## config.mk

```make
export PLATFORM = asap7
export DESIGN_NAME = fa_exerciser
export DESIGN_NICKNAME = d
export VERILOG_FILES = /design/src/rtl/fa_exerciser.sv
export SDC_FILE = /design/constraint.sdc
export NUM_CORES = 1
export LEC_CHECK = 0
export BUFFER_PORTS_ARGS = -buffer_cell BUFx2_ASAP7_75t_R
export CAP_MARGIN = 30
export CORE_AREA = 1 1 9.4 5.5
export CORNER = BC
export CTS_BUF_LIST = BUFx8_ASAP7_75t_R
export CTS_CLUSTER_DIAMETER = 5
export DETAILED_ROUTE_END_ITERATION = 8
export DIE_AREA = 0 0 10.4 6.5
export PLACE_DENSITY = 0.86
export SKIP_LAST_GASP = 1
export SYNTH_ARGS = -nofsm -noshare
export SYNTH_HDL_FRONTEND = slang
export SYNTH_SLANG_ARGS = --single-unit
```

## constraint.sdc

```tcl
# times in ps, capacitances in fF
create_clock -name i_clk -period 490 [get_ports i_clk]
set_input_delay 98 -clock i_clk [delete_from_list [all_inputs] [get_ports i_clk]]
set_output_delay 98 -clock i_clk [all_outputs]
set_load 1 [all_outputs]
```

## src/rtl/fa_exerciser.sv

```systemverilog
// Self-checking stimulus/response sweeper for a 3-input full adder.
// Optional build macro FA_EXER_STOP_ON_FAIL_EN: halt the sweep on the first mismatch.
module fa_exerciser #(
    parameter int unsigned SETTLE_CYCLES = 4
) (
    input  logic       i_clk,
    input  logic       i_rst_n,
    input  logic       i_start,
    output logic [2:0] o_stim,
    input  logic [1:0] i_resp,
    output logic       o_busy,
    output logic       o_done,
    output logic       o_pass,
    output logic [3:0] o_err_count,
    output logic [2:0] o_fail_vec,
    output logic       o_fail_seen
);

    if (SETTLE_CYCLES < 1 || SETTLE_CYCLES > 255) begin : g_bad_settle
        $error("SETTLE_CYCLES must be in 1..255");
    end

    typedef enum logic [1:0] {StIdle, StDrive, StSample, StDone} state_t;

    localparam logic [7:0] LastCnt = 8'(SETTLE_CYCLES - 1);

    state_t     r_state;
    logic [7:0] r_cnt;
    logic [2:0] r_stim;
    logic       r_busy;
    logic       r_done;
    logic       r_pass;
    logic [3:0] r_err;
    logic [2:0] r_fail_vec;
    logic       r_fail_seen;

    logic [1:0] w_exp;
    logic       w_mismatch;
    logic       w_finish;

    // Golden full-adder result: {sum, carry}
    always_comb begin
        w_exp[1] = r_stim[2] ^ r_stim[1] ^ r_stim[0];
        w_exp[0] = (r_stim[2] & r_stim[1]) | (r_stim[2] & r_stim[0]) | (r_stim[1] & r_stim[0]);
        w_mismatch = (i_resp != w_exp);
`ifdef FA_EXER_STOP_ON_FAIL_EN
        w_finish = w_mismatch || (r_stim == 3'd7);
`else
        w_finish = (r_stim == 3'd7);
`endif
    end

    always_ff @(posedge i_clk or negedge i_rst_n) begin
        if (!i_rst_n) begin
            r_state     <= StIdle;
            r_cnt       <= 8'd0;
            r_stim      <= 3'd0;
            r_busy      <= 1'b0;
            r_done      <= 1'b0;
            r_pass      <= 1'b0;
            r_err       <= 4'd0;
            r_fail_vec  <= 3'd0;
            r_fail_seen <= 1'b0;
        end else begin
            case (r_state)
                StIdle, StDone: begin
                    if (i_start) begin
                        r_state     <= StDrive;
                        r_cnt       <= 8'd0;
                        r_stim      <= 3'd0;
                        r_busy      <= 1'b1;
                        r_done      <= 1'b0;
                        r_pass      <= 1'b0;
                        r_err       <= 4'd0;
                        r_fail_vec  <= 3'd0;
                        r_fail_seen <= 1'b0;
                    end
                end
                StDrive: begin
                    if (r_cnt == LastCnt) begin
                        r_cnt   <= 8'd0;
                        r_state <= StSample;
                    end else begin
                        r_cnt <= r_cnt + 8'd1;
                    end
                end
                StSample: begin
                    if (w_mismatch) begin
                        r_err <= r_err + 4'd1;
                        if (!r_fail_seen) begin
                            r_fail_vec  <= r_stim;
                            r_fail_seen <= 1'b1;
                        end
                    end
                    if (w_finish) begin
                        r_state <= StDone;
                        r_busy  <= 1'b0;
                        r_done  <= 1'b1;
                        r_pass  <= !w_mismatch && (r_err == 4'd0);
                    end else begin
                        r_stim  <= r_stim + 3'd1;
                        r_state <= StDrive;
                    end
                end
                default: r_state <= StIdle;
            endcase
        end
    end

    assign o_stim      = r_stim;
    assign o_busy      = r_busy;
    assign o_done      = r_done;
    assign o_pass      = r_pass;
    assign o_err_count = r_err;
    assign o_fail_vec  = r_fail_vec;
    assign o_fail_seen = r_fail_seen;

endmodule

```

==> flow_summary.ini, run 1 <==
[timing]
setup_slack_ps = 242.2
finalSetupTns_ps = 0
worst_slew_pin_slew_ps = 90.54
hold_violations = 0
slew_headroom_pct = 71.71
hold_ws_ps = 47.13
grt_setup_unrepaired = no
fin_crit_ps = 247.8
post-route-period-util_pct = 50.57
setup_viol = 0
fmax_mhz = 4036
finClkSkew_ps = 2.097
maxSlewViolCount = 0

[synthesis]
ys_warn_count = 1
ys_seq_area_share_pct = 41.22
yosysUniqueCellTypes = 35
synth.cell_area_sq_um = 22.07
ys.flop_type = DFFASRHQNx1
syn-mean-instance-area_sq_um = 0.1443
async_reset_ff_share_pct = 100.0
synth-seq-cells = 24
synthCells = 153

[layout]
multi_input_area_sq_um = 11.12
area_growth_pct = 13.80
antenna_cells = 0
final_cell_area_sq_um = 25.12
layout_common_cells = 24 x DFFASRHQNx1, 24 x TIEHIx1, 23 x INVx1
final_cells = 222
layout.nets = 196
regArea_sq_um = 9.098
final_core_util_pct = 69.48
fill_cells = 178
drive_gt1_share_pct = 30.53

[power_and_ir_drop]
seq_power_share_pct = 43.4
cellInternalPower_mw = 0.07900
power_leakage_nw = 13.08
swShare_pct = 28.53
pwr-share-comb_pct = 8.0
switchingPower_mw = 0.03155
powerDensity_nw_per_um2 = 4401
vdd_drop_max_uv = 1826
p_total_mw = 0.1106
power_frac_clock_pct = 48.6

[grt]
use_m4_pct = 3.136
grt_max_degree = 25
grt.overflow.total = 0
m2_usage_pct = 17.85
grt_pass1_wl_um = 684
grtUsagem3_pct = 16.17
grt_pass1_vias = 1472
grt_usage_pct = 7.884
grt_busiest_layer = M2

[clock_tree]
clock-root-buffer = BUFx8
cts_buffers = 3
clk_latency_ps = 36
postCtsSetupBuffers = 0
cts_resized = 0
cts_tree = done
cts_buffer_depth = 2
cts_hold_buf = 0
cts_max_level = 1
clock_sinks = 24
clk_pin_slew_ps = 15

[floorplan]
die_w_um = 10.40
io_pins = 19
initial_utilization_pct = 61.05
core_area_sq_um = 36.16
dieArea_sq_um = 67.60
die_h_um = 6.500
rows = 16

[place]
hpwl_um = 320.9
gp_congestion = 0.6109
port_buffers = 18
pre_cts_ws_ps = 250.8
dpl_cell_area_sq_um = 24.52
dp.cells = 218

[critical_path]
startpoint_type = register
required_ps = 392
end_kind = primary output
critPathTopFamily = flip-flops
worstPathCellList = INVx1 -> BUFx2
crit_buf_inv = 2
path_class = reg2out
critPathSlowestCell = DFFASRHQNx1
crit_fanout = 10
slowest_delay_ps = 68
arrival_ps = 150

[detailed_routing]
drtIter0Drc = 32
wirelength_um = 426
vias = 1694
viasPerCell = 7.631
routedWlPerCell_um = 1.919
drtAntennaViolNets = 0
dr.pass1.iters = 4
drcViolationCount = 0

[status]
outcome = completed

[job]
max_cap_viol_count = 0

[worst_hold_path]
min_path_type = reg2reg
power by group through the flow:
stage / Sequential [mW] / Clock, mW / Combinational (mW)
3_3_place_gp: 0.0492 / 0 / 0.00849
5_1_grt: 0.0481 / 0.0553 / 0.00932
3_5_place_dp: 0.0493 / 0 / 0.00875
4_1_cts: 0.0481 / 0.0535 / 0.00876
6_report: 0.0480 / 0.0537 / 0.00886
2_1_floorplan: 0.0492 / 0 / 0.00582
cell type report:
| class | instances | share of cell area (%) |
|---|---|---|
| Multi-Input combinational cell | 97 | 44.28 |
| Tap cell | 32 | 3.714 |
| Sequential cell | 24 | 36.22 |
| Inverter | 23 | 4.005 |
| Clock buffer | 3 | 2.089 |
| Timing Repair Buffer | 18 | 5.223 |
| Tie cell | 24 | 4.179 |
| Clock inverter | 1 | 0.2902 |
state kept, by name (all words and copies together) (netlist names):
signal,cells
r_cnt,8
o_err_count,4
o_fail_vec,3
o_stim,3
r_state,2
o_busy,1
o_done,1
o_fail_seen,1
o_pass,1
path summary, 6_finish.rpt:
check / from / cells after the start / endpoint / slack [ps]
worst max-delay path: o_stim[0] / 2 / o_stim[0] / 242
worst min-delay path: r_cnt[6] / 1 / r_cnt[6] / 47
worst max register to register: r_state[0] / 4 / o_pass / 265
worst min register to register: r_cnt[6] / 1 / r_cnt[6] / 47
max in group asynchronous: i_rst_n / 1 / o_err_count[1] / 399
min in group asynchronous: i_rst_n / 1 / r_state[0] / 70
Yosys cell counts, drive strengths merged (4+ instances only):
library cell / instances / area (sq um)
DFFASRHQN: 24 / 9.098
INV: 23 / 1.006
AO21: 12 / 1.094
BUF: 8 / 0.8019
NAND2: 8 / 0.6998
AND3: 7 / 0.6124
AND4: 6 / 0.6707
OR4: 6 / 0.6269
XNOR2: 6 / 0.9769
OA211: 5 / 0.5832
AND2: 4 / 0.3499
AO22: 4 / 0.5686
AOI21: 4 / 0.4666
NOR2: 4 / 0.3499
OAI21: 4 / 0.4666
OAI22: 4 / 0.5832
kinds of logic after synthesis:
logic type	after synthesis	synth area share, %
adders and majority gates	2	1.189
AOI/OAI and AO/OA	44	24.64
DFF	24	41.22
and+or+nand+nor	44	19.42
other	1	0.1982
xor gates and xnor gates	7	5.152
buffers and inverters	31	8.190
layer usage:
metal / wire length [um] / vias up
M1: - / 591
M2: 142 / 939
M3: 205 / 150
M4: 67 / 14
M5: 11 / 0
M6: 0 / 0
M7: 0 / -
Note: power is estimated with default switching activity, not from simulation.
==> run 2: changes to the inputs <==
--- a/config.mk
+++ b/config.mk
@@ -7,13 +7,13 @@
 export LEC_CHECK = 0
 export BUFFER_PORTS_ARGS = -buffer_cell BUFx2_ASAP7_75t_R
 export CAP_MARGIN = 30
-export CORE_AREA = 1 1 9.4 5.5
+export CORE_AREA = 1 1 9.7 5.6
 export CORNER = BC
 export CTS_BUF_LIST = BUFx8_ASAP7_75t_R
 export CTS_CLUSTER_DIAMETER = 5
 export DETAILED_ROUTE_END_ITERATION = 8
-export DIE_AREA = 0 0 10.4 6.5
-export PLACE_DENSITY = 0.86
+export DIE_AREA = 0 0 10.7 6.6
+export PLACE_DENSITY = 0.82
 export SKIP_LAST_GASP = 1
 export SYNTH_ARGS = -nofsm -noshare
 export SYNTH_HDL_FRONTEND = slang
==> constraint.sdc (replaced) <==
# times in ps, capacitances in fF
create_clock -name i_clk -period 260 [get_ports i_clk]
set_input_delay 52 -clock i_clk [delete_from_list [all_inputs] [get_ports i_clk]]
set_output_delay 52 -clock i_clk [all_outputs]
set_load 1 [all_outputs]
==> flow_summary.ini, run 2 (synthesized netlist as in run 1, its figures left out) <==
[timing]
post-route-period-util_pct = 79.96
fin_crit_ps = 207.9
finalSetupTns_ps = 0
slew_headroom_pct = 76.09
fmax_mhz = 4810
worst_slew_pin_slew_ps = 76.51
finClkSkew_ps = 1.331
hold_ws_ps = 24.95
setup_slack_ps = 52.10
maxSlewViolCount = 0
grt_setup_unrepaired = no
setup_viol = 0
hold_violations = 0

[clock_tree]
cts_hold_buf = 0
clock-root-buffer = BUFx8
cts_buffers = 3
cts_resized = 0
clock_sinks = 24
cts_tree = done
postCtsSetupBuffers = 0
cts_buffer_depth = 2
clk_pin_slew_ps = 14
cts_max_level = 1
clk_latency_ps = 36

[detailed_routing]
drcViolationCount = 0
drtAntennaViolNets = 0
dr.pass1.iters = 3
routedWlPerCell_um = 1.661
drtIter0Drc = 49
vias = 1534
viasPerCell = 6.848
wirelength_um = 372

[status]
outcome = completed

[layout]
layout_common_cells = 24 x DFFASRHQNx1, 24 x TIEHIx1, 23 x INVx1
drive_gt1_share_pct = 31.25
layout.nets = 198
fill_cells = 202
antenna_cells = 0
area_growth_pct = 14.60
final_core_util_pct = 67.77
largest-register = r_cnt
largest_register_ffs = 8
final_cell_area_sq_um = 25.30

[critical_path]
path_class = reg2reg
worstReg2RegStart = o_stim[0]
arrival_ps = 230
endpoint = o_err_count[2]
startpoint_type = register
crit_fanout = 10
required_ps = 282
crit_path_start = o_stim[0]
end_kind = register
timing.rr.end = o_err_count[2]
reg2reg_depth = 4
reg2reg_slack_ps = 52

[grt]
grt_pass1_wl_um = 650
grt_usage_pct = 7.112
grt_max_degree = 25
grt_pass1_vias = 1436
grt.overflow.total = 0

[job]
max_cap_viol_count = 0

[floorplan]
rows = 16
initial_utilization_pct = 59.14
dieArea_sq_um = 70.62
die_h_um = 6.600
io_pins = 19
die_w_um = 10.70
core_area_sq_um = 37.32

[place]
port_buffers = 18
gp_congestion = 0.5484
pre_cts_ws_ps = 56.60
dpl_cell_area_sq_um = 24.70
hpwl_um = 271.2

[power_and_ir_drop]
powerDensity_nw_per_um2 = 8190
vdd_drop_max_uv = 3718
power_leakage_nw = 13.34

[worst_hold_path]
min_path_type = in2async
run 2: stage by stage:
step | total power [mW] | std cells
after floorplan | 0.1037 | 176
after global placement | 0.1089 | 220
after detailed placement | 0.1091 | 220
after CTS | 0.2085 | 224
after global routing | 0.2139 | 224
final | 0.2072 | 224
run 2: cell type report:
cell class / count / area (sq um) / share of cell area, %
clock buffer: 3 / 0.5249 / 2.075
multi-input combinational: 97 / 11.12 / 43.98
sequential: 24 / 9.098 / 35.97
inverter: 23 / 1.006 / 3.977
tap: 32 / 0.9331 / 3.689
tie: 24 / 1.050 / 4.150
timing repair buffer: 20 / 1.487 / 5.879
clock inverter: 1 / 0.07290 / 0.2882
run 2: routing by layer:
layer	up-vias	part of all wire, %	wire [um]	global-route usage, %
M1	597	-	-	-
M2	830	38	140	16.68
M3	88	49	183	13.84
M4	19	8.9	33	2.204
M5	0	3.5	13	2.028
M6	0	0	0	0
M7	-	0	0	0
run 2: worst min path at each step:
stage	endpoint	slack (ps)	start
2_1_floorplan	o_busy	35	i_rst_n
3_3_place_gp	r_cnt[6]	45	r_cnt[6]
3_5_place_dp	r_cnt[6]	46	r_cnt[6]
4_1_cts	r_cnt[5]	28	i_rst_n
5_1_grt	r_cnt[5]	28	i_rst_n
6_report	r_cnt[5]	25	i_rst_n
run 2: where the power goes:
part	internal [mW]	leakage [nW]	total, mW	switching, mW
clock	0.0545	0.506	0.100	0.0457
combinational	0.00468	10.2	0.0164	0.0117
sequential	0.0898	2.61	0.0906	0.000782
total	0.149	13.3	0.207	0.0582
run 2: critical path: stages (launching register included):
cell	delay (ps)
DFFASRHQNx1	68
OAI21x1	22
AOI211x1	40
AOI21x1	33
AO211x2	30
